This design was run with modified .lib files in place of the original ASAP7 PDK's. Gate delays, capacitances and power were changed (see the excerpt below), so these are not the results of the original ASAP7. The PDK's .lef, .gds and wire RC files are unchanged.

`src/rtl/reset_seq_pkg.sv`:
```
// reset_seq_pkg
// Shared definitions for the reset sequencer: FSM state encoding, default
// timing parameters, restart counter width, and a small helper used to size
// the internal counters.
package reset_seq_pkg;

  typedef enum logic [1:0] {
    WAIT_LOCK = 2'd0,
    HOLD      = 2'd1,
    RELEASE   = 2'd2,
    RUN       = 2'd3
  } seq_state_e;

  localparam int DEF_N_DOMAINS    = 3;
  localparam int DEF_LOCK_CYCLES  = 32;
  localparam int DEF_HOLD_CYCLES  = 16;
  localparam int DEF_STAGE_CYCLES = 8;
  localparam int RESTART_CNT_W    = 8;

  // Largest of three values; used so one counter width covers every timer.
  function automatic int max3(input int a, input int b, input int c);
    int m;
    m = (a > b) ? a : b;
    return (m > c) ? m : c;
  endfunction

endpackage

```
`src/rtl/reset_sequencer_if.sv`:
```
// reset_sequencer_if
// Groups the sequencer's functional signals.
//   pll_lock_In      : PLL lock, asynchronous to the sequencer clock
//   sw_rst_req_In    : software reset request, sampled as a level every cycle
//   rst_n_out        : per-domain active-low resets (registered)
//   seq_done_out     : high while every domain is released
//   state_out        : current sequencer state (debug visibility)
//   restart_cnt_out  : saturating count of fault-triggered restarts
// Signal semantics: there is no valid/ready handshake here. Inputs are plain
// levels observed on every rising clock edge; outputs are registered levels
// that change only on a rising edge or on asynchronous reset.
// Modports: master = the system side driving lock/request and observing
// resets; slave = the sequencer itself.
interface reset_sequencer_if
  import reset_seq_pkg::*;
#(
  parameter int N_DOMAINS = DEF_N_DOMAINS
);
  logic                     pll_lock_In;
  logic                     sw_rst_req_In;
  logic [N_DOMAINS-1:0]     rst_n_out;
  logic                     seq_done_out;
  logic [1:0]               state_out;
  logic [RESTART_CNT_W-1:0] restart_cnt_out;

  modport master (
    output pll_lock_In, sw_rst_req_In,
    input  rst_n_out, seq_done_out, state_out, restart_cnt_out
  );

  modport slave (
    input  pll_lock_In, sw_rst_req_In,
    output rst_n_out, seq_done_out, state_out, restart_cnt_out
  );
endinterface

```
`src/rtl/sync_2ff.sv`:
```
// sync_2ff
// Generic two-flop synchronizer with asynchronous active-low reset.
//   clk   : destination clock
//   rst_n : asynchronous active-low reset; both flops load RST_VAL
//   d     : asynchronous input
//   q     : synchronized output (two destination edges of latency)
module sync_2ff #(
  parameter logic RST_VAL = 1'b0
) (
  input  logic clk,
  input  logic rst_n,
  input  logic d,
  output logic q
);
  logic meta;

  always_ff @(posedge clk or negedge rst_n) begin
    if (!rst_n) begin
      meta <= RST_VAL;
      q    <= RST_VAL;
    end else begin
      meta <= d;
      q    <= meta;
    end
  end
endmodule

```
`src/rtl/reset_sequencer.sv`:
```
// reset_sequencer
// Waits for a stable, synchronized PLL lock, holds every downstream reset
// domain for a minimum time, then releases the domains one at a time in index
// order. Losing lock or a software request re-asserts every domain at once
// and restarts the sequence.
//   clk_In   : system clock, all logic on the rising edge
//   rst_n_In : asynchronous active-low reset (from the power-on generator)
//   bus      : reset_sequencer_if.slave (lock, sw request, domain resets,
//              done flag, state and restart count)
module reset_sequencer
  import reset_seq_pkg::*;
#(
  parameter int N_DOMAINS    = DEF_N_DOMAINS,
  parameter int LOCK_CYCLES  = DEF_LOCK_CYCLES,
  parameter int HOLD_CYCLES  = DEF_HOLD_CYCLES,
  parameter int STAGE_CYCLES = DEF_STAGE_CYCLES
) (
  input  logic                clk_In,
  input  logic                rst_n_In,
  reset_sequencer_if.slave    bus
);
  localparam int CNT_W = $clog2(max3(LOCK_CYCLES, HOLD_CYCLES, STAGE_CYCLES) + 1);
  localparam int IDX_W = (N_DOMAINS > 1) ? $clog2(N_DOMAINS) : 1;

  localparam logic [CNT_W-1:0] LOCK_LAST  = CNT_W'(LOCK_CYCLES - 1);
  localparam logic [CNT_W-1:0] HOLD_LAST  = CNT_W'(HOLD_CYCLES - 1);
  localparam logic [CNT_W-1:0] STAGE_LAST = CNT_W'(STAGE_CYCLES - 1);
  localparam logic [IDX_W-1:0] IDX_LAST   = IDX_W'(N_DOMAINS - 1);
  localparam logic [RESTART_CNT_W-1:0] RESTART_MAX = '1;

  logic                     lock_s;
  logic                     fault;
  seq_state_e               state;
  logic [CNT_W-1:0]         lock_cnt;
  logic [CNT_W-1:0]         hold_cnt;
  logic [CNT_W-1:0]         stage_cnt;
  logic [IDX_W-1:0]         idx;
  logic [N_DOMAINS-1:0]     rst_n_r;
  logic                     seq_done_r;
  logic [RESTART_CNT_W-1:0] restart_cnt;

  sync_2ff #(.RST_VAL(1'b0)) u_lock_sync (
    .clk   (clk_In),
    .rst_n (rst_n_In),
    .d     (bus.pll_lock_In),
    .q     (lock_s)
  );

  // A fault only exists once lock has qualified; in WAIT_LOCK the same
  // conditions merely restart the lock qualification without counting.
  assign fault = (state != WAIT_LOCK) && (!lock_s || bus.sw_rst_req_In);

  always_ff @(posedge clk_In or negedge rst_n_In) begin
    if (!rst_n_In) begin
      state       <= WAIT_LOCK;
      lock_cnt    <= '0;
      hold_cnt    <= '0;
      stage_cnt   <= '0;
      idx         <= '0;
      rst_n_r     <= '0;
      seq_done_r  <= 1'b0;
      restart_cnt <= '0;
    end else if (fault) begin
      // Fault takes priority over any release or transition due this edge.
      state      <= WAIT_LOCK;
      lock_cnt   <= '0;
      hold_cnt   <= '0;
      stage_cnt  <= '0;
      idx        <= '0;
      rst_n_r    <= '0;
      seq_done_r <= 1'b0;
      if (restart_cnt != RESTART_MAX) restart_cnt <= restart_cnt + 1'b1;
    end else begin
      case (state)
        WAIT_LOCK: begin
          if (!lock_s || bus.sw_rst_req_In) begin
            lock_cnt <= '0;
          end else if (lock_cnt == LOCK_LAST) begin
            lock_cnt <= '0;
            state    <= HOLD;
          end else begin
            lock_cnt <= lock_cnt + 1'b1;
          end
        end
        HOLD: begin
          if (hold_cnt == HOLD_LAST) begin
            hold_cnt   <= '0;
            stage_cnt  <= '0;
            rst_n_r[0] <= 1'b1;
            idx        <= IDX_W'(1);
            if (N_DOMAINS == 1) begin
              state      <= RUN;
              seq_done_r <= 1'b1;
            end else begin
              state <= RELEASE;
            end
          end else begin
            hold_cnt <= hold_cnt + 1'b1;
          end
        end
        RELEASE: begin
          if (stage_cnt == STAGE_LAST) begin
            stage_cnt    <= '0;
            rst_n_r[idx] <= 1'b1;
            if (idx == IDX_LAST) begin
              state      <= RUN;
              seq_done_r <= 1'b1;
            end else begin
              idx <= idx + 1'b1;
            end
          end else begin
            stage_cnt <= stage_cnt + 1'b1;
          end
        end
        default: ; // RUN: outputs held until a fault
      endcase
    end
  end

  assign bus.rst_n_out       = rst_n_r;
  assign bus.seq_done_out    = seq_done_r;
  assign bus.state_out       = state;
  assign bus.restart_cnt_out = restart_cnt;

endmodule

```
`src/flat_wrapper.sv`:
```
// flat-port wrapper written by rule: the top's interface ports become plain ports
module reset_sequencer_flat import reset_seq_pkg::*;
#(
  parameter int N_DOMAINS    = DEF_N_DOMAINS,
  parameter int LOCK_CYCLES  = DEF_LOCK_CYCLES,
  parameter int HOLD_CYCLES  = DEF_HOLD_CYCLES,
  parameter int STAGE_CYCLES = DEF_STAGE_CYCLES
)
  (clk_In, rst_n_In, bus_pll_lock_In, bus_sw_rst_req_In, bus_rst_n_out, bus_seq_done_out, bus_state_out, bus_restart_cnt_out);
  reset_sequencer_if #(.N_DOMAINS(N_DOMAINS)) bus_i ();
  input  logic clk_In;
  input  logic rst_n_In;
  input wire logic [$bits(bus_i.pll_lock_In)-1:0] bus_pll_lock_In;
  input wire logic [$bits(bus_i.sw_rst_req_In)-1:0] bus_sw_rst_req_In;
  output wire logic [$bits(bus_i.rst_n_out)-1:0] bus_rst_n_out;
  output wire logic [$bits(bus_i.seq_done_out)-1:0] bus_seq_done_out;
  output wire logic [$bits(bus_i.state_out)-1:0] bus_state_out;
  output wire logic [$bits(bus_i.restart_cnt_out)-1:0] bus_restart_cnt_out;
  assign bus_i.pll_lock_In = bus_pll_lock_In;
  assign bus_i.sw_rst_req_In = bus_sw_rst_req_In;
  assign bus_rst_n_out = bus_i.rst_n_out;
  assign bus_seq_done_out = bus_i.seq_done_out;
  assign bus_state_out = bus_i.state_out;
  assign bus_restart_cnt_out = bus_i.restart_cnt_out;
  reset_sequencer #(.N_DOMAINS(N_DOMAINS), .LOCK_CYCLES(LOCK_CYCLES), .HOLD_CYCLES(HOLD_CYCLES), .STAGE_CYCLES(STAGE_CYCLES)) u_core (.clk_In(clk_In), .rst_n_In(rst_n_In), .bus(bus_i));
endmodule
```
`config.mk`:
```
export PLATFORM = asap7
export DESIGN_NAME = reset_sequencer_flat
export DESIGN_NICKNAME = d
export VERILOG_FILES = /design/src/rtl/reset_seq_pkg.sv /design/src/rtl/reset_sequencer_if.sv /design/src/rtl/sync_2ff.sv /design/src/rtl/reset_sequencer.sv /design/src/flat_wrapper.sv
export SDC_FILE = /design/constraint.sdc
export NUM_CORES = 1
export LEC_CHECK = 0
export BUFFER_PORTS_ARGS = -buffer_cell BUFx2_ASAP7_75t_R
export CAP_MARGIN = 20
export CORE_MARGIN = 1
export CORE_UTILIZATION = 35
export CORNER = TC
export CTS_BUF_LIST = BUFx16f_ASAP7_75t_R
export CTS_CLUSTER_SIZE = 20
export DETAILED_ROUTE_END_ITERATION = 12
export SLEW_MARGIN = 20
export SYNTH_ARGS = -nofsm -noshare
export SYNTH_HDL_FRONTEND = slang
export SYNTH_SLANG_ARGS = --single-unit
export TC_NLDM_LIB_FILES = /design/modified/asap7sc7p5t_AO_RVT_TT_nldm_211120.lib /design/modified/asap7sc7p5t_INVBUF_RVT_TT_nldm_220122.lib /design/modified/asap7sc7p5t_OA_RVT_TT_nldm_211120.lib /design/modified/asap7sc7p5t_SIMPLE_RVT_TT_nldm_211120.lib /design/modified/asap7sc7p5t_SEQ_RVT_TT_nldm_220123.lib
```
`constraint.sdc`:
```
# times in ps, capacitances in fF
create_clock -name clk_In -period 740 [get_ports clk_In]
set_input_delay 37 -clock clk_In [delete_from_list [all_inputs] [get_ports clk_In]]
set_output_delay 37 -clock clk_In [all_outputs]
set_load 1 [all_outputs]
```
`asap7_excerpts/config.mk`:
```
# Some lines of asap7/config.mk
# A value set with ?= is a default, which the design's own settings replace.
export DONT_USE_CELLS          = *x1p*_ASAP7* *xp*_ASAP7*
export DONT_USE_CELLS          += SDF* ICG*
export IO_PLACER_H             ?= M4
export IO_PLACER_V             ?= M5
export PLACE_DENSITY ?= 0.60
export MIN_ROUTING_LAYER       ?= M2
export MIN_CLK_ROUTING_LAYER   ?= M4
export MAX_ROUTING_LAYER       ?= M7
```
`asap7_excerpts/tech.lef`:
```
# Some lines of asap7/lef/asap7_tech_1x_201209.lef
LAYER M1
  TYPE ROUTING ;
  DIRECTION VERTICAL ;
  PITCH 0.036 ;
  WIDTH 0.018 ;
END M1
LAYER M2
  TYPE ROUTING ;
  DIRECTION HORIZONTAL ;
  WIDTH 0.018 ;
  PITCH 0.045 0.036 ;
END M2
LAYER M3
  TYPE ROUTING ;
  DIRECTION VERTICAL ;
  PITCH 0.036 ;
  WIDTH 0.018 ;
END M3
LAYER M4
  TYPE ROUTING ;
  DIRECTION HORIZONTAL ;
  PITCH 0.048 ;
  WIDTH 0.024 ;
END M4
LAYER M5
  TYPE ROUTING ;
  DIRECTION VERTICAL ;
  PITCH 0.048 ;
  WIDTH 0.024 ;
END M5
LAYER M6
  TYPE ROUTING ;
  DIRECTION HORIZONTAL ;
  PITCH 0.064 ;
  WIDTH 0.032 ;
END M6
LAYER M7
  TYPE ROUTING ;
  DIRECTION VERTICAL ;
  PITCH 0.064 ;
  WIDTH 0.032 ;
  TYPE ROUTING ;
  DIRECTION VERTICAL ;
END M7
# Some lines of asap7/lef/asap7sc7p5t_28_R_1x_220121a.lef
SITE asap7sc7p5t
  CLASS CORE ;
  SIZE 0.054 BY 0.270 ;
END asap7sc7p5t
```
`asap7_excerpts/setRC.tcl`:
```
# Some lines of asap7/setRC.tcl
# Resistance in kohm and capacitance in fF, per um of wire. Final timing uses extracted values instead.
set_layer_rc -layer M2 -resistance 4.62311E-02 -capacitance 1.84542E-01
set_layer_rc -layer M3 -resistance 3.63251E-02 -capacitance 1.53955E-01
set_layer_rc -layer M4 -resistance 2.03083E-02 -capacitance 1.89434E-01
set_layer_rc -layer M5 -resistance 1.93005E-02 -capacitance 1.71593E-01
set_layer_rc -layer M6 -resistance 1.18619E-02 -capacitance 1.76146E-01
set_layer_rc -layer M7 -resistance 1.25311E-02 -capacitance 1.47030E-01
set_wire_rc -signal -resistance 3.23151E-02 -capacitance 1.73323E-01
set_wire_rc -clock -resistance 5.13971E-02 -capacitance 1.44549E-01
```
`asap7_excerpts/modified/cells.lib`:
```
/* modified .lib (not the original values) */
/* Excerpt of the modified library that the flow read. It holds, for a selection of cell families,
   the type with the most total area after synthesis of the first run. It also covers part of the
   worst setup path after layout of the first run. Some of that path's arcs have their delay table,
   with only the index points near the path's slews and loads. Of an arc's conditions, only those
   that set its delay on the path are kept. Further tables are examples, with their first few index
   points only. All files have the units and conditions of the first. Everything else is left out.
   */
/* /design/modified/asap7sc7p5t_AO_RVT_TT_nldm_211120.lib (modified) */
library (asap7sc7p5t_AO_RVT_TT_nldm_211120) {
  delay_model : table_lookup;
  capacitive_load_unit (1,ff);
  leakage_power_unit : "1pW";
  time_unit : "1ps";
  voltage_unit : "1V";
  nom_voltage : 0.7;
  lu_table_template (delay_template_7x7_x1) {
    variable_1 : input_net_transition;
    variable_2 : total_output_net_capacitance;
  }
  power_lut_template (power_template_7x7_x1) {
    variable_1 : input_transition_time;
    variable_2 : total_output_net_capacitance;
  }
  cell (AO21x1_ASAP7_75t_R) {
    area : 0.08748;
    leakage_power () {
      value : 92.2131;
    }
    pin (Y) {
      direction : output;
      function : "(A1 * A2) + (B)";
      timing () {
        related_pin : "A1";
        timing_sense : positive_unate;
        timing_type : combinational;
        cell_rise (delay_template_7x7_x1) {
          index_1 ("10, 20, 40, 80");
          index_2 ("0.72, 1.44, 2.88");
          values ( \
            "20.4592, 24.2228, 31.0587", \
            "22.8008, 26.5684, 33.4182", \
            "26.4568, 30.2888, 37.2555", \
            "31.5439, 35.4907, 42.5658" \
          );
        }
      }
      internal_power () {
        related_pin : "B";
        when : "(!A1 * !A2)";
        rise_power (power_template_7x7_x1) {
          index_1 ("5, 10");
          index_2 ("0.72, 1.44");
          values ( \
            "0.0869219, 0.0904084", \
            "0.0833443, 0.0866338" \
          );
        }
      }
    }
    pin (A1) {
      direction : input;
      capacitance : 0.43926;
      rise_capacitance : 0.43926;
      fall_capacitance : 0.432508;
    }
    pin (A2) {
      direction : input;
      capacitance : 0.450316;
      rise_capacitance : 0.450316;
      fall_capacitance : 0.449992;
    }
    pin (B) {
      direction : input;
      capacitance : 0.450882;
      rise_capacitance : 0.445963;
      fall_capacitance : 0.450882;
    }
  }
}
/* /design/modified/asap7sc7p5t_INVBUF_RVT_TT_nldm_220122.lib (modified) */
library (asap7sc7p5t_INVBUF_RVT_TT_nldm_211120) {
  lu_table_template (delay_template_7x7_x1) {
    variable_1 : input_net_transition;
    variable_2 : total_output_net_capacitance;
  }
  cell (BUFx2_ASAP7_75t_R) {
    area : 0.0729;
    leakage_power () {
      value : 192.361;
    }
    pin (Y) {
      direction : output;
      function : "A";
      timing () {
        related_pin : "A";
        timing_sense : positive_unate;
        timing_type : combinational;
        cell_rise (delay_template_7x7_x1) {
          index_1 ("5, 10, 20");
          index_2 ("1.44, 2.88, 5.76");
          values ( \
            "16.7963, 20.0848, 26.0107", \
            "18.5594, 21.7788, 27.8133", \
            "21.7635, 25.0047, 30.9044" \
          );
        }
      }
    }
    pin (A) {
      direction : input;
      capacitance : 0.416738;
      rise_capacitance : 0.416738;
      fall_capacitance : 0.416699;
    }
  }
  cell (INVx1_ASAP7_75t_R) {
    area : 0.04374;
    leakage_power () {
      value : 39.9039;
    }
    pin (Y) {
      direction : output;
      function : "!A";
      timing () {
        related_pin : "A";
        timing_sense : negative_unate;
        timing_type : combinational;
        cell_rise (delay_template_7x7_x1) {
          index_1 ("5, 10");
          index_2 ("0.72, 1.44, 2.88");
          values ( \
            "5.94015, 8.46348, 13.3949", \
            "7.48145, 9.98967, 14.8891" \
          );
        }
      }
    }
    pin (A) {
      direction : input;
      capacitance : 0.570334;
      rise_capacitance : 0.570334;
      fall_capacitance : 0.570075;
    }
  }
}
/* /design/modified/asap7sc7p5t_OA_RVT_TT_nldm_211120.lib (modified) */
library (asap7sc7p5t_OA_RVT_TT_nldm_211120) {
  lu_table_template (delay_template_7x7_x1) {
    variable_1 : input_net_transition;
    variable_2 : total_output_net_capacitance;
  }
  cell (OA21x2_ASAP7_75t_R) {
    area : 0.10206;
    pin (Y) {
      direction : output;
      function : "(A1 * B) + (A2 * B)";
      timing () {
        related_pin : "B";
        timing_sense : positive_unate;
        timing_type : combinational;
        when : "(A1 * !A2)";
        cell_rise (delay_template_7x7_x1) {
          index_1 ("5, 10, 20");
          index_2 ("1.44, 2.88, 5.76, 11.52");
          values ( \
            "25.4976, 29.8005, 37.2641, 51.061", \
            "26.844, 31.1449, 38.6247, 52.4295", \
            "29.5219, 33.8159, 41.2822, 55.0868" \
          );
        }
      }
    }
    pin (A1) {
      direction : input;
      capacitance : 0.393826;
      rise_capacitance : 0.388473;
      fall_capacitance : 0.393826;
    }
    pin (A2) {
      direction : input;
      capacitance : 0.415273;
      rise_capacitance : 0.414586;
      fall_capacitance : 0.415273;
    }
    pin (B) {
      direction : input;
      capacitance : 0.406584;
      rise_capacitance : 0.406584;
      fall_capacitance : 0.401229;
    }
  }
  cell (OAI21x1_ASAP7_75t_R) {
    area : 0.11664;
    leakage_power () {
      value : 177.908;
    }
    pin (Y) {
      direction : output;
      function : "(!A1 * !A2) + (!B)";
    }
    pin (A1) {
      direction : input;
      capacitance : 0.789804;
      rise_capacitance : 0.789804;
      fall_capacitance : 0.778906;
    }
    pin (A2) {
      direction : input;
      capacitance : 0.676273;
      rise_capacitance : 0.676273;
      fall_capacitance : 0.67622;
    }
    pin (B) {
      direction : input;
      capacitance : 0.88799;
      rise_capacitance : 0.88647;
      fall_capacitance : 0.88799;
    }
  }
}
/* /design/modified/asap7sc7p5t_SIMPLE_RVT_TT_nldm_211120.lib (modified) */
library (asap7sc7p5t_SIMPLE_RVT_TT_nldm_211120) {
  lu_table_template (delay_template_7x7_x1) {
    variable_1 : input_net_transition;
    variable_2 : total_output_net_capacitance;
  }
  power_lut_template (power_template_7x7_x1) {
    variable_1 : input_transition_time;
    variable_2 : total_output_net_capacitance;
  }
  cell (AND2x2_ASAP7_75t_R) {
    area : 0.08748;
    leakage_power () {
      value : 106.348;
    }
    pin (Y) {
      direction : output;
      function : "(A * B)";
      timing () {
        related_pin : "A";
        timing_sense : positive_unate;
        timing_type : combinational;
        cell_rise (delay_template_7x7_x1) {
          index_1 ("20, 40, 80");
          index_2 ("1.44, 2.88");
          values ( \
            "18.0771, 20.886", \
            "21.0667, 23.9225", \
            "25.3618, 28.3399" \
          );
        }
      }
    }
    pin (A) {
      direction : input;
      capacitance : 0.338328;
      rise_capacitance : 0.338328;
      fall_capacitance : 0.329072;
    }
    pin (B) {
      direction : input;
      capacitance : 0.368425;
      rise_capacitance : 0.368217;
      fall_capacitance : 0.368425;
    }
  }
  cell (NAND2x1_ASAP7_75t_R) {
    area : 0.08748;
    leakage_power () {
      value : 114.044;
    }
    pin (Y) {
      direction : output;
      function : "(!A) + (!B)";
      timing () {
        related_pin : "A";
        timing_sense : negative_unate;
        timing_type : combinational;
        cell_rise (delay_template_7x7_x1) {
          index_1 ("80, 160, 320");
          index_2 ("2.88, 5.76");
          values ( \
            "46.5892, 61.8477", \
            "64.203, 85.3176", \
            "89.66, 118.232" \
          );
        }
      }
    }
    pin (A) {
      direction : input;
      capacitance : 0.792146;
      rise_capacitance : 0.792146;
      fall_capacitance : 0.763177;
    }
    pin (B) {
      direction : input;
      capacitance : 0.792265;
      rise_capacitance : 0.791074;
      fall_capacitance : 0.792265;
    }
  }
  cell (NOR2x1_ASAP7_75t_R) {
    area : 0.08748;
    leakage_power () {
      value : 73.8565;
    }
    pin (Y) {
      direction : output;
      function : "(!A * !B)";
      timing () {
        related_pin : "A";
        timing_sense : negative_unate;
        timing_type : combinational;
        cell_rise (delay_template_7x7_x1) {
          index_1 ("5, 10, 20");
          index_2 ("0.72, 1.44");
          values ( \
            "9.49606, 12.3667", \
            "11.0345, 13.9278", \
            "13.4771, 16.6966" \
          );
        }
      }
    }
    pin (A) {
      direction : input;
      capacitance : 0.991346;
      rise_capacitance : 0.954106;
      fall_capacitance : 0.991346;
    }
    pin (B) {
      direction : input;
      capacitance : 1.00701;
      rise_capacitance : 1.00701;
      fall_capacitance : 1.00456;
    }
  }
  cell (OR3x1_ASAP7_75t_R) {
    area : 0.08748;
    leakage_power () {
      value : 123.483;
    }
    pin (Y) {
      direction : output;
      function : "(A) + (B) + (C)";
      timing () {
        related_pin : "A";
        timing_sense : positive_unate;
        timing_type : combinational;
        cell_rise (delay_template_7x7_x1) {
          index_1 ("5, 10, 20");
          index_2 ("0.72, 1.44, 2.88");
          values ( \
            "9.0472, 11.1282, 15.0829", \
            "10.1867, 12.2637, 16.2247", \
            "12.1417, 14.2238, 18.189" \
          );
        }
      }
      internal_power () {
        related_pin : "C";
        rise_power (power_template_7x7_x1) {
          index_1 ("5, 10");
          index_2 ("0.72, 1.44");
          values ( \
            "0.0521631, 0.0543456", \
            "0.0502399, 0.0523818" \
          );
        }
      }
    }
    pin (A) {
      direction : input;
      capacitance : 0.408141;
      rise_capacitance : 0.408141;
      fall_capacitance : 0.406694;
    }
    pin (B) {
      direction : input;
      capacitance : 0.381613;
      rise_capacitance : 0.373803;
      fall_capacitance : 0.381613;
    }
    pin (C) {
      direction : input;
      capacitance : 0.38181;
      rise_capacitance : 0.373271;
      fall_capacitance : 0.38181;
    }
  }
  cell (TIEHIx1_ASAP7_75t_R) {
    area : 0.04374;
    leakage_power () {
      value : 0.63132;
    }
    pin (H) {
      direction : output;
      function : "1";
    }
  }
  cell (XNOR2x2_ASAP7_75t_R) {
    area : 0.16038;
    leakage_power () {
      value : 231.806;
    }
    pin (Y) {
      direction : output;
      function : "(A * B) + (!A * !B)";
      timing () {
        related_pin : "A";
        timing_sense : positive_unate;
        timing_type : combinational;
        when : "B";
        cell_rise (delay_template_7x7_x1) {
          index_1 ("5, 10");
          index_2 ("1.44, 2.88");
          values ( \
            "23.4613, 27.4207", \
            "24.6983, 28.6572" \
          );
        }
      }
    }
    pin (A) {
      direction : input;
      capacitance : 0.671132;
      rise_capacitance : 0.668191;
      fall_capacitance : 0.671132;
    }
    pin (B) {
      direction : input;
      capacitance : 0.64884;
      rise_capacitance : 0.64884;
      fall_capacitance : 0.576681;
    }
  }
}
/* /design/modified/asap7sc7p5t_SEQ_RVT_TT_nldm_220123.lib (modified) */
library (asap7sc7p5t_SEQ_RVT_TT_nldm_220123) {
  lu_table_template (delay_template_7x7) {
    variable_1 : input_net_transition;
    variable_2 : total_output_net_capacitance;
  }
  power_lut_template (passive_power_template_7x1) {
    variable_1 : input_transition_time;
  }
  cell (DFFASRHQNx1_ASAP7_75t_R) {
    area : 0.37908;
    leakage_power () {
      value : 297.212;
    }
    pin (QN) {
      direction : output;
      function : "IQN";
      timing () {
        related_pin : "CLK";
        timing_sense : non_unate;
        timing_type : rising_edge;
        cell_fall (delay_template_7x7) {
          index_1 ("5, 10, 20");
          index_2 ("2.88, 5.76, 11.52");
          values ( \
            "74.6099, 89.5163, 113.509", \
            "76.5294, 91.4357, 115.433", \
            "80.2599, 95.1688, 119.168" \
          );
        }
      }
    }
    pin (CLK) {
      direction : input;
      capacitance : 0.462899;
      rise_capacitance : 0.462899;
      fall_capacitance : 0.461096;
      internal_power () {
        when : "(!D * !RESETN * !SETN * !QN)";
        rise_power (passive_power_template_7x1) {
          index_1 ("5, 10, 20");
          values ( \
            "0.264344, 0.261467, 0.256636" \
          );
        }
      }
    }
    pin (D) {
      direction : input;
      capacitance : 0.561679;
      rise_capacitance : 0.561679;
      fall_capacitance : 0.558755;
    }
    pin (RESETN) {
      direction : input;
      capacitance : 0.73979;
      rise_capacitance : 0.73979;
      fall_capacitance : 0.737324;
    }
    pin (SETN) {
      direction : input;
      capacitance : 1.07945;
      rise_capacitance : 1.07724;
      fall_capacitance : 1.07945;
    }
    ff (IQN,IQNN) {
      clear : "!SETN";
      clocked_on : "CLK";
      next_state : "!D";
      preset : "!RESETN";
    }
  }
}
```
The following results are with the modified .lib, not the original.
-- Use of the excerpt's cells after synthesis of the first run
- cells by type (cell ; number ; area (sq um)):
    DFFASRHQNx1 ; 36 ; 13.647
    OR3x1 ; 15 ; 1.312
    AO21x1 ; 14 ; 1.225
    BUFx2 ; 16 ; 1.166
    OAI21x1 ; 10 ; 1.166
    INVx1 ; 22 ; 0.962
    NAND2x1 ; 11 ; 0.962
    AND2x2 ; 10 ; 0.875
    OA21x2 ; 8 ; 0.816
    XNOR2x2 ; 5 ; 0.802
    NOR2x1 ; 4 ; 0.350
    TIEHIx1 ; 1 ; 0.044
    other types (25) ; 56 ; 6.269
    all cells ; 208 ; 29.597

-- Worst setup path after layout of the first run, arc by arc
Loads are pin plus wire capacitance. Wire resistance can move a delay away from a plain table lookup.
- path type: reg2reg
- launch clock arrival: 36.9 ps
- arcs (cell ; timing arc ; edge in and out ; input wire delay (ps) ; input transition (ps) ; load capacitance (fF) ; arc delay (ps)):
    DFFASRHQNx1 ; CLK->QN ; rise->fall ; 0.0 ; 10.0 ; 8.59 ; 102.8
    NAND2x1 ; A->Y ; fall->rise ; 0.6 ; 86.6 ; 4.68 ; 57.6
    AND2x2 ; A->Y ; rise->rise ; 0.3 ; 68.8 ; 1.39 ; 24.0
    OA21x2 ; B->Y ; rise->rise ; 0.1 ; 10.0 ; 5.55 ; 37.8
    AO21x1 ; A1->Y ; rise->rise ; 0.5 ; 35.5 ; 0.49 ; 24.4
    OA21x2 ; B->Y ; rise->rise ; 0.0 ; 10.7 ; 0.60 ; 24.5
- arrival time: 309.4 ps
- required time: 757.5 ps
- path slack: 448.1 ps

The following results are with the modified .lib, not the original.
==> results of run 1 <==
area by class of cell:
type | count | area share, %
Clock buffer | 5 | 4.68
Clock inverter | 3 | 0.596
Inverter | 26 | 3.66
Multi-Input combinational cell | 123 | 37.2
Sequential cell | 36 | 39.8
Tap cell | 66 | 5.62
Tie cell | 36 | 4.60
Timing Repair Buffer | 18 | 3.83
power groups by stage:
stage | logic, mW | clock network, mW | registers (mW)
global placement | 0.0542 | 0 | 0.0679
detailed placement | 0.0549 | 0 | 0.0680
finish | 0.0545 | 0.0599 | 0.0673
floorplan | 0.0533 | 0 | 0.0647
global route | 0.0585 | 0.0625 | 0.0682
CTS | 0.0551 | 0.0608 | 0.0674
critical path: stages (launching register included):
cell	delay (ps)
DFFASRHQNx1	103
NAND2x1	58
AND2x2	24
OA21x2	38
AO21x1	24
OA21x2	25
flip-flops by register name (all words and copies together), names as in the netlist, 2 cells and up:
register,cells
u_core.stage_cnt,6
u_core.hold_cnt,6
u_core.bus.restart_cnt_out,8
u_core.idx,2
u_core.bus.state_out,2
u_core.lock_cnt,6
u_core.bus.rst_n_out,3
worst max-delay path by stage:
stage	start	to	slack, ps	cells past startpoint
floorplan	u_core.hold_cnt[0]$_DFFE_PN0P_	u_core.idx[0]$_DFFE_PN0P_	483	7
global placement	u_core.bus.state_out[1]$_DFFE_PN0P_	u_core.idx[0]$_DFFE_PN0P_	453	5
detailed placement	u_core.bus.state_out[1]$_DFFE_PN0P_	u_core.idx[0]$_DFFE_PN0P_	449	5
CTS	u_core.bus.state_out[1]$_DFFE_PN0P_	u_core.idx[0]$_DFFE_PN0P_	448	5
global route	u_core.bus.state_out[1]$_DFFE_PN0P_	u_core.idx[0]$_DFFE_PN0P_	440	5
finish	u_core.bus.state_out[1]$_DFFE_PN0P_	u_core.idx[0]$_DFFE_PN0P_	448	5
synthesized netlist by cell type (5+ instances only):
cell type and n:
AND2x2 10, AND3x1 8, AO21x1 14, AO32x1 5, BUFx2 16, DFFASRHQNx1 36, INVx1 22, NAND2x1 11
OA21x2 8, OAI21x1 10, OR3x1 15, OR4x1 8, XNOR2x2 5
per-layer routing:
metal	routed length [um]	part of all wire (%)	up-vias	GRT usage [%]
M7	0	0	-	0
M4	31	6.4	13	1.92
M6	0	0	0	0
M1	-	-	731	-
M2	199	41	1111	11.0
M5	10	2.1	0	1.21
M3	240	50	81	9.93
through the flow:
stage	util (%)	total power [mW]	instances
2_1_floorplan	-	0.118	243
3_3_place_gp	39.8	0.122	304
3_5_place_dp	39.8	0.123	304
4_1_cts	42.1	0.183	313
5_1_grt	42.1	0.189	313
6_report	42.1	0.182	313
logic make-up after synthesis:
logic type                count (synthesis)
AOI/OAI and AO/OA                        45
xor gates and xnor gates                  6
buffers and inverters                    48
DFF                                      36
other                                     1
and+or+nand+nor                          72
==> qor.csv, run 1 <==
stage;metric;value;unit
timing;Clock Skews;1.95;ps
timing;worst hold slack;16.3;ps
global_routing;GRT Total Usage;4.94;%
synth;Synth Flop Type;DFFASRHQNx1;
cts;CTS tree;done;
worst_setup_path;Setup crit start kind;flop;
synth;asr flop ratio synth;100;%
synth;simple-gate portion of the synthesized area;23.7;%
pwr;P_sw;63.1;uW
pwr;Clk pwr share;33.0;%
global_routing;total grt overflow;0;
cts;# hold bufs at CTS;1;
detailed_routing;routed vias/inst;6.19;
worst_setup_path;FF-to-FF Start;u_core.bus.state_out[1]$_DFFE_PN0P_;
cts;Clk Latency, worst-skew pair;37;ps
pwr;PD cells;5300;nW/um^2
die;row cnt;33;
synth;largest area contributor in the netlist;DFFASRHQNx1;
worst_setup_path;crit path kind;flop to flop;
synth;Post-Synthesis Cells;208;
worst_setup_path;Reg-to-Reg End;u_core.idx[0]$_DFFE_PN0P_;
detailed_routing;via count;1936;
timing;Max Slew Vio Count;0;
synth;post-synthesis cell area;29.6;sq um
finish;Reg area;13.6;sq um
timing;number of setup violations in the final report;0;
synth;Yosys cell types;37;
synth;synth top area cells;DFFASRHQNx1, OR3x1, AO21x1;
placement;Final Wtd Congestion;0.556;
pwr;Reg power frac;37.0;%
synth;Yosys Warn Count;1;
die;Core Area;81.3;sq um
detailed_routing;first-pass detailed-route iteration total;3;
timing;Fin Setup TNS;0;ps
finish;layout net count;250;
pwr;Pint;119;uW
placement;placed instance area;32.4;sq um
cts;Post-CTS Resized;0;
die;Die Wd;11.2;um
timing;worst setup margin;448;ps
finish;commonest cells after routing, fill and taps aside;DFFASRHQNx1, TIEHIx1, INVx1, BUFx2, OR3x1;
detailed_routing;Wirelength per Cell;1.54;um
worst_setup_path;CP Capture Type;flop;
finish;diodes inserted;0;
die;Starting Density;36.4;%
detailed_routing;DRC violations left;0;
cts;Post-CTS Setup Bufs;0;
run_status;status;finished clean;
synth;Avg Cell Area, Syn;0.142;sq um
flow_run;max_cap viols;0;
global_routing;first-pass GRT wire length;812;um
worst_setup_path;Crit path required time;757;ps
worst_setup_path;R2R depth;5;
placement;DP Wirelength;353;um
pwr;VDD IR max;0.00169;V
finish;Area Overhead vs Synth;15.7;%
detailed_routing;DRT iter0 DRCs;41;
worst_setup_path;register-to-register setup slack;448;ps
global_routing;largest net degree at the start of global routing;37;
placement;Setup WS pre-CTS;449;ps
timing;unrepaired setup endpoints after global routing;no;
pwr;switching share of power;34.7;%
synth;post-synthesis sequential area ratio;46.1;%
cts;largest buffer count on any clock path;2;
worst_hold_path;Hold Path End;u_core.u_lock_sync.meta$_DFF_PN0_;
worst_hold_path;origin of the worst min-delay path;bus_pll_lock_In;
pwr;Leak Pwr;25.7;nW
cts;H-tree levels;2;
global_routing;vias in the first global route;1843;
finish;area of the multi-input gates;12.7;sq um
timing;slew of the pin with the lowest slew margin;155;ps
timing;post-route clock period utilization;39.5;%
timing;Final min period;292;ps
cts;Num CTS Buffers;5;
finish;fill cell count;458;
cts;CTS Root Cell;BUFx16f;
worst_setup_path;CP Max Fanout;11;
detailed_routing;Post-Route WL;482;um
finish;fraction of final layout cells sized beyond drive strength 1;27.5;%
synth;post-synthesis compound-gate area fraction;16.0;%
finish;fin area;34.2;sq um
die;Ports;18;
placement;PortBufs;17;
die;Die Ht;11.2;um
worst_hold_path;worst hold path depth;2;
die;die area;125;sq um
worst_setup_path;Crit path arrival time;309;ps
pwr;combinational share of power;30.0;%
synth;xor-xnor portion of the synthesized cell area;3.25;%
synth;number of synthesized register bits;36;
timing;Max transition margin;51.6;%
detailed_routing;DRT antenna net count;0;
synth;adder-cell area share of the yosys netlist;0;%
synth;Yosys top cell area share;46.1;%
timing;final hold violations;0;
cts;CTS sink count;36;
worst_hold_path;Hold Path Class;input pin to flop;
synth;largest family of logic cells by synthesized area;simple AND/OR/NAND/NOR gates;
cts;clk slew on worst S/H paths;10;ps
timing;FMAX;3430;MHz
Power figures use the tool's default switching activity.
==> run 2, diff against run 1 <==
- clock period: 740 -> 270 ps (I/O delays scaled with it)
The following results are with the modified .lib, not the original.
==> qor.csv, run 2 (synthesis results as in run 1) <==
stage;metric;value;unit;change
worst_setup_path;Setup crit start kind;flop;;unchanged
timing;Final min period;246;ps;was 292 ps
worst_setup_path;Crit path arrival time;264;ps;was 309 ps
detailed_routing;DRT antenna net count;0;;unchanged
worst_setup_path;Reg-to-Reg End;u_core.idx[0]$_DFFE_PN0P_;;unchanged
finish;area of the multi-input gates;12.7;sq um;unchanged
timing;slew of the pin with the lowest slew margin;157;ps;was 155 ps
global_routing;total grt overflow;0;;unchanged
pwr;PD cells;15000;nW/um^2;was 5300 nW/um^2
timing;number of setup violations in the final report;0;;unchanged
timing;Max transition margin;51.1;%;was 51.6%
detailed_routing;DRC violations left;0;;unchanged
worst_setup_path;Crit path required time;288;ps;was 757 ps
timing;unrepaired setup endpoints after global routing;no;;unchanged
global_routing;largest net degree at the start of global routing;37;;unchanged
timing;FMAX;4070;MHz;was 3430 MHz
detailed_routing;via count;1937;;was 1,936
die;die area;125;sq um;unchanged
die;Die Ht;11.2;um;unchanged
cts;Clk Latency, worst-skew pair;38;ps;was 37 ps
worst_setup_path;CP Max Fanout;8;;was 11
timing;final hold violations;3;;was 0
placement;Final Wtd Congestion;0.554;;was 0.556
timing;Fin Setup TNS;0;ps;unchanged
placement;DP Wirelength;354;um;was 353 um
finish;Area Overhead vs Synth;18.8;%;was 15.7%
timing;post-route clock period utilization;90.9;%;was 39.5%
die;Ports;18;;unchanged
timing;worst hold slack;-0.732;ps;was 16.3 ps
global_routing;vias in the first global route;1781;;was 1,843
detailed_routing;routed vias/inst;6.03;;was 6.19
run_status;status;finished, violations left;;was finished clean
detailed_routing;Post-Route WL;492;um;was 482 um
finish;commonest cells after routing, fill and taps aside;DFFASRHQNx1, TIEHIx1, INVx1, BUFx2, OR3x1;;unchanged
finish;fill cell count;414;;was 458
global_routing;GRT Total Usage;5.01;%;was 4.94%
finish;max reg flops;8;;unchanged
cts;CTS Root Cell;BUFx16f;;unchanged
cts;CTS tree;done;;unchanged
flow_run;max_cap viols;0;;unchanged
worst_setup_path;crit path from;u_core.bus.state_out[1]$_DFFE_PN0P_;;unchanged
worst_setup_path;register-to-register setup slack;24;ps;was 448 ps
finish;Reg area;13.6;sq um;unchanged
worst_setup_path;R2R depth;5;;unchanged
detailed_routing;Wirelength per Cell;1.53;um;was 1.54 um
cts;Post-CTS Setup Bufs;0;;unchanged
die;Starting Density;36.4;%;unchanged
die;Core Area;81.3;sq um;unchanged
worst_setup_path;CP Capture Point;u_core.idx[0]$_DFFE_PN0P_;;unchanged
finish;diodes inserted;0;;unchanged
detailed_routing;DRT iter0 DRCs;47;;was 41
pwr;VDD IR max;0.00359;V;was 0.00169 V
cts;# hold bufs at CTS;2;;was 1
cts;Num CTS Buffers;5;;unchanged
global_routing;first-pass GRT wire length;805;um;was 812 um
cts;CTS sink count;36;;unchanged
worst_hold_path;Hold Path Class;input pin to async pin;;was input pin to flop
pwr;Leak Pwr;27.9;nW;was 25.7 nW
cts;clk slew on worst S/H paths;11;ps;was 10 ps
die;row cnt;33;;unchanged
placement;PortBufs;17;;unchanged
run_status;violated checks;negative hold slack;;
cts;largest buffer count on any clock path;2;;unchanged
finish;fraction of final layout cells sized beyond drive strength 1;29.4;%;was 27.5%
detailed_routing;first-pass detailed-route iteration total;2;;was 3
timing;Clock Skews;2.19;ps;was 1.95 ps
cts;Post-CTS Resized;0;;unchanged
cts;H-tree levels;2;;unchanged
worst_setup_path;FF-to-FF Start;u_core.bus.state_out[1]$_DFFE_PN0P_;;unchanged
die;Die Wd;11.2;um;unchanged
timing;Max Slew Vio Count;0;;unchanged
worst_setup_path;crit path kind;flop to flop;;unchanged
finish;layout net count;258;;was 250
worst_setup_path;CP Capture Type;flop;;unchanged
[run 2: cell types whose count changed in the layout (fill, tap and decap cells not counted)]
| cell | delta |
|---|---|
| INVx1 | +1 |
| BUFx2 | +1 |
| INVx2 | -1 |
| BUFx3 | +7 |
| INVx3 | -1 |
| BUFx16f | +1 |
[run 2: worst min-delay path by stage]
stage,endpoint,startpoint,slack (ps),cells past startpoint
final,u_core.stage_cnt[3]$_DFFE_PN0P_,rst_n_In,-0.7,1
after global routing,u_core.stage_cnt[5]$_DFFE_PN0P_,rst_n_In,2,1
after CTS,u_core.stage_cnt[3]$_DFFE_PN0P_,rst_n_In,3,1
after detailed placement,u_core.u_lock_sync.meta$_DFF_PN0_,bus_pll_lock_In,18,1
after global placement,u_core.u_lock_sync.meta$_DFF_PN0_,bus_pll_lock_In,18,1
after floorplan,u_core.bus.restart_cnt_out[0]$_DFFE_PN0P_,rst_n_In,-10,0
[run 2: per-stage QoR]
| step | power, mW | std cells | utilization (%) | cell area, sq um | setup WS, ps |
|---|---|---|---|---|---|
| floorplan | 0.323 | 243 | - | 31.1 | 12.9 |
| global placement | 0.347 | 311 | 40.6 | 33.0 | 27.5 |
| detailed placement | 0.347 | 311 | 40.6 | 33.0 | 25.1 |
| CTS | 0.531 | 321 | 43.2 | 35.2 | 23.1 |
| global route | 0.548 | 321 | 43.2 | 35.2 | 18.1 |
| finish | 0.528 | 321 | 43.2 | 35.2 | 24.5 |
[run 2: power breakdown]
part           total [mW]  leakage [nW]  switching, mW  internal, mW
registers           0.179          5.85         0.0239         0.155
logic               0.166          17.7         0.0882        0.0779
clock network       0.183          4.41         0.0652         0.118
total               0.528          27.9          0.177         0.350
[run 2: layout make-up]
cell class	instances	area share, %
Sequential cell	36	38.8
Multi-Input combinational cell	123	36.2
Timing Repair Buffer	26	5.68
Clock buffer	6	5.47
Tap cell	66	5.47
Tie cell	36	4.48
Inverter	26	3.57
Clock inverter	2	0.332
[run 2: routing by layer]
layer | wire length (um) | GRT usage (%) | share of wire, %
M7 | 0 | 0 | 0
M6 | 0 | 0 | 0
M5 | 13 | 1.48 | 2.6
M4 | 33 | 1.92 | 6.7
M3 | 244 | 9.73 | 50
M2 | 200 | 11.4 | 41
[run 2: critical path, stage by stage, from the launching register on]
cell	delay (ps)
DFFASRHQNx1	90
NAND2x1	29
AND2x2	20
OA21x2	38
AO21x1	24
OA21x2	25
==> run 3, diff against run 2 <==
- SYNTH_HIERARCHICAL: default -> 1
- SYNTH_MINIMUM_KEEP_SIZE: default -> 0
The following results are with the modified .lib, not the original.
==> qor.csv, run 3 <==
stage;metric;value;unit;change
synth;post-synthesis cell area;29.1;sq um;was 29.6 sq um
global_routing;first-pass GRT wire length;834;um;was 805 um
worst_setup_path;CP Capture Point;u_core/stage_cnt[4]$_DFFE_PN0P_;;was u_core.idx[0]$_DFFE_PN0P_
cts;Post-CTS Setup Bufs;0;;unchanged
cts;clk slew on worst S/H paths;11;ps;about the same
worst_setup_path;CP Capture Type;flop;;unchanged
finish;Area Overhead vs Synth;21.9;%;was 18.8%
synth;Post-Synthesis Cells;205;;was 208
pwr;Tot Pwr;292;uW;was 528 uW
finish;fin area;35.5;sq um;was 35.2 sq um
placement;DP Wirelength;367;um;was 354 um
die;Die Wd;11.1;um;was 11.2 um
cts;CTS tree;done;;unchanged
run_status;status;finished, violations left;;unchanged
timing;Max Slew Vio Count;0;;unchanged
timing;FMAX;3820;MHz;was 4070 MHz
detailed_routing;DRT antenna net count;0;;unchanged
finish;max reg flops;8;;unchanged
worst_setup_path;R2R depth;5;;unchanged
detailed_routing;DRT iter0 DRCs;34;;was 47
pwr;VDD IR max;0.00251;V;was 0.00359 V
synth;synth top area cells;DFFASRHQNx1, OAI21x1, OR3x1;;was DFFASRHQNx1, OR3x1, AO21x1
synth;largest area contributor in the netlist;DFFASRHQNx1;;unchanged
synth;Post-synth top cells;DFFASRHQNx1, INVx1, BUFx2, OR3x1;;was DFFASRHQNx1, INVx1, BUFx2, OR3x1, AO21x1
cts;CTS sink count;36;;unchanged
detailed_routing;DRT M2 WL;209;um;was 200 um
timing;unrepaired setup endpoints after global routing;no;;unchanged
worst_setup_path;crit path kind;flop to flop;;unchanged
worst_hold_path;Hold Path Class;input pin to async pin;;unchanged
worst_setup_path;register-to-register setup slack;8;ps;was 24 ps
timing;Final min period;262;ps;was 246 ps
finish;diodes inserted;0;;unchanged
worst_setup_path;FF-to-FF Start;u_core/hold_cnt[1]$_DFFE_PN0P_;;was u_core.bus.state_out[1]$_DFFE_PN0P_
global_routing;GRT Total Usage;5.22;%;was 5.01%
worst_setup_path;Setup crit start kind;flop;;unchanged
die;Core Area;80.8;sq um;was 81.3 sq um
die;Die Ht;11.1;um;was 11.2 um
timing;post-route clock period utilization;96.9;%;was 90.9%
detailed_routing;routed vias/inst;5.96;;was 6.03
run_status;violated checks;negative hold slack;;unchanged
pwr;Leak Pwr;32.4;nW;was 27.9 nW
placement;PortBufs;17;;unchanged
timing;worst hold slack;-3.12;ps;was -0.732 ps
cts;largest buffer count on any clock path;2;;unchanged
die;Starting Density;36.0;%;was 36.4%
global_routing;largest net degree at the start of global routing;37;;unchanged
detailed_routing;DRC violations left;0;;unchanged
synth;post-synthesis sequential area ratio;46.9;%;was 46.1%
finish;layout net count;263;;was 258
placement;Final Wtd Congestion;0.539;;was 0.554
finish;fraction of final layout cells sized beyond drive strength 1;27.3;%;was 29.4%
synth;most frequent cell after synthesis;DFFASRHQNx1;;unchanged
placement;placed instance area;33.3;sq um;was 33.0 sq um
timing;final hold violations;12;;was 3
cts;CTS Root Cell;BUFx16f;;unchanged
finish;Finished Layout Cells;326;;was 321
cts;Clk Latency, worst-skew pair;38;ps;about the same
synth;Yosys Warn Count;34;;was 1
cts;# hold bufs at CTS;2;;unchanged
detailed_routing;via count;1942;;was 1,937
detailed_routing;Wirelength per Cell;1.54;um;was 1.53 um
synth;number of synthesized register bits;36;;unchanged
finish;commonest cells after routing, fill and taps aside;DFFASRHQNx1, TIEHIx1, INVx1, BUFx2, OR3x1;;unchanged
global_routing;vias in the first global route;1881;;was 1,781
die;die area;124;sq um;was 125 sq um
worst_setup_path;Crit path required time;301;ps;was 288 ps
worst_setup_path;Reg-to-Reg End;u_core/stage_cnt[4]$_DFFE_PN0P_;;was u_core.idx[0]$_DFFE_PN0P_
synth;Avg Cell Area, Syn;0.142;sq um;about the same
cts;Post-CTS Resized;0;;unchanged
detailed_routing;M3 wire length;250;um;was 244 um
timing;slew of the pin with the lowest slew margin;159;ps;was 157 ps
finish;fin util;43.9;%;was 43.2%
synth;Synth Flop Type;DFFASRHQNx1;;unchanged
detailed_routing;WL M4;32;um;was 33 um
timing;Clock Skews;1.92;ps;was 2.19 ps
timing;number of setup violations in the final report;0;;unchanged
global_routing;total grt overflow;0;;unchanged
cts;H-tree levels;2;;unchanged
synth;asr flop ratio synth;100;%;unchanged
worst_setup_path;crit path from;u_core/hold_cnt[1]$_DFFE_PN0P_;;was u_core.bus.state_out[1]$_DFFE_PN0P_
pwr;PD cells;8230;nW/um^2;was 15,000 nW/um^2
detailed_routing;max layer used;M5;;unchanged
detailed_routing;first-pass detailed-route iteration total;4;;was 2
detailed_routing;Post-Route WL;502;um;was 492 um
die;Ports;18;;unchanged
placement;Placed Cells;316;;was 311
die;row cnt;33;;unchanged
timing;Max transition margin;50.4;%;was 51.1%
worst_setup_path;CP Max Fanout;5;;was 8
worst_setup_path;Crit path arrival time;292;ps;was 264 ps
flow_run;max_cap viols;0;;unchanged
synth;Yosys cell types;28;;was 37
cts;Num CTS Buffers;5;;unchanged
synth;Yosys top cell area share;46.9;%;was 46.1%
-- run 3: cell count changes after synthesis, moves of 3 or more --
cell and delta:
AO21x1 -5, AOI21x1 +8, INVx1 +5, NOR2x1 +3, OA211x2 +3, OA21x2 -6
OR5x1 +4
-- run 3: power by group --
part / switching, mW / internal (mW) / total [mW]
combinational: 0.00937 / 0.00202 / 0.0114
clock: 0.0662 / 0.119 / 0.185
sequential: 0.000721 / 0.0952 / 0.0960
total: 0.0763 / 0.216 / 0.292
-- run 3: logic make-up (layout without fill, tap and decap cells) --
| family | Yosys count | count (layout) | share of synthesized area [%] |
|---|---|---|---|
| simple gates | 69 | 69 | 22.0 |
| buf+inv | 47 | 68 | 10.1 |
| compound gates | 45 | 45 | 17.5 |
| flops | 36 | 36 | 46.9 |
| xor+xnor | 6 | 6 | 3.30 |
| other cells | 2 | 36 | 0.300 |
-- run 3: layout make-up --
class                      instances  area [sq um]
clock buffer                       6          1.92
clock inverter                     2         0.160
fill                             411          45.3
inverter                          29          1.33
multi-input combinational        120          12.5
sequential                        36          13.6
tap                               66          1.92
tie                               36          1.57
timing repair buffer              31          2.49
-- run 3: worst min-delay path by stage --
stage / depth (start not counted) / slack [ps] / from / endpoint
5_1_grt: 1 / 2 / rst_n_In / u_core/stage_cnt[1]$_DFFE_PN0P_
3_5_place_dp: 1 / 18 / bus_pll_lock_In / u_core/u_lock_sync/meta$_DFF_PN0_
4_1_cts: 1 / 2 / rst_n_In / u_core/stage_cnt[4]$_DFFE_PN0P_
6_report: 1 / -3 / rst_n_In / u_core/stage_cnt[1]$_DFFE_PN0P_
3_3_place_gp: 1 / 18 / bus_pll_lock_In / u_core/u_lock_sync/meta$_DFF_PN0_
2_1_floorplan: 0 / -10 / rst_n_In / u_core/bus.restart_cnt_out[0]$_DFFE_PN0P_
-- run 3: per-layer routing --
| layer | track usage (%) | vias to the layer above |
|---|---|---|
| M1 | - | 758 |
| M6 | 0 | 0 |
| M2 | 11.5 | 1098 |
| M4 | 1.80 | 12 |
| M7 | 0 | - |
| M3 | 10.5 | 74 |
| M5 | 1.63 | 0 |
-- run 3: worst max-delay path, stage by stage (launching register included) --
cell         delay, ps
DFFASRHQNx1         68
OR2x2               22
OR5x1               35
AO32x1              48
AO21x2              39
OA211x2             43
-- run 3: per-stage QoR --
step	hold WS, ps	setup TNS [ps]	setup slack, ps
final	-3.12	0	8.25
after global routing	1.58	0	1.23
after CTS	2.20	0	9.28
after detailed placement	17.9	0	10.9
after global placement	17.7	0	14.9
after floorplan	-9.99	-30.2	-15.1
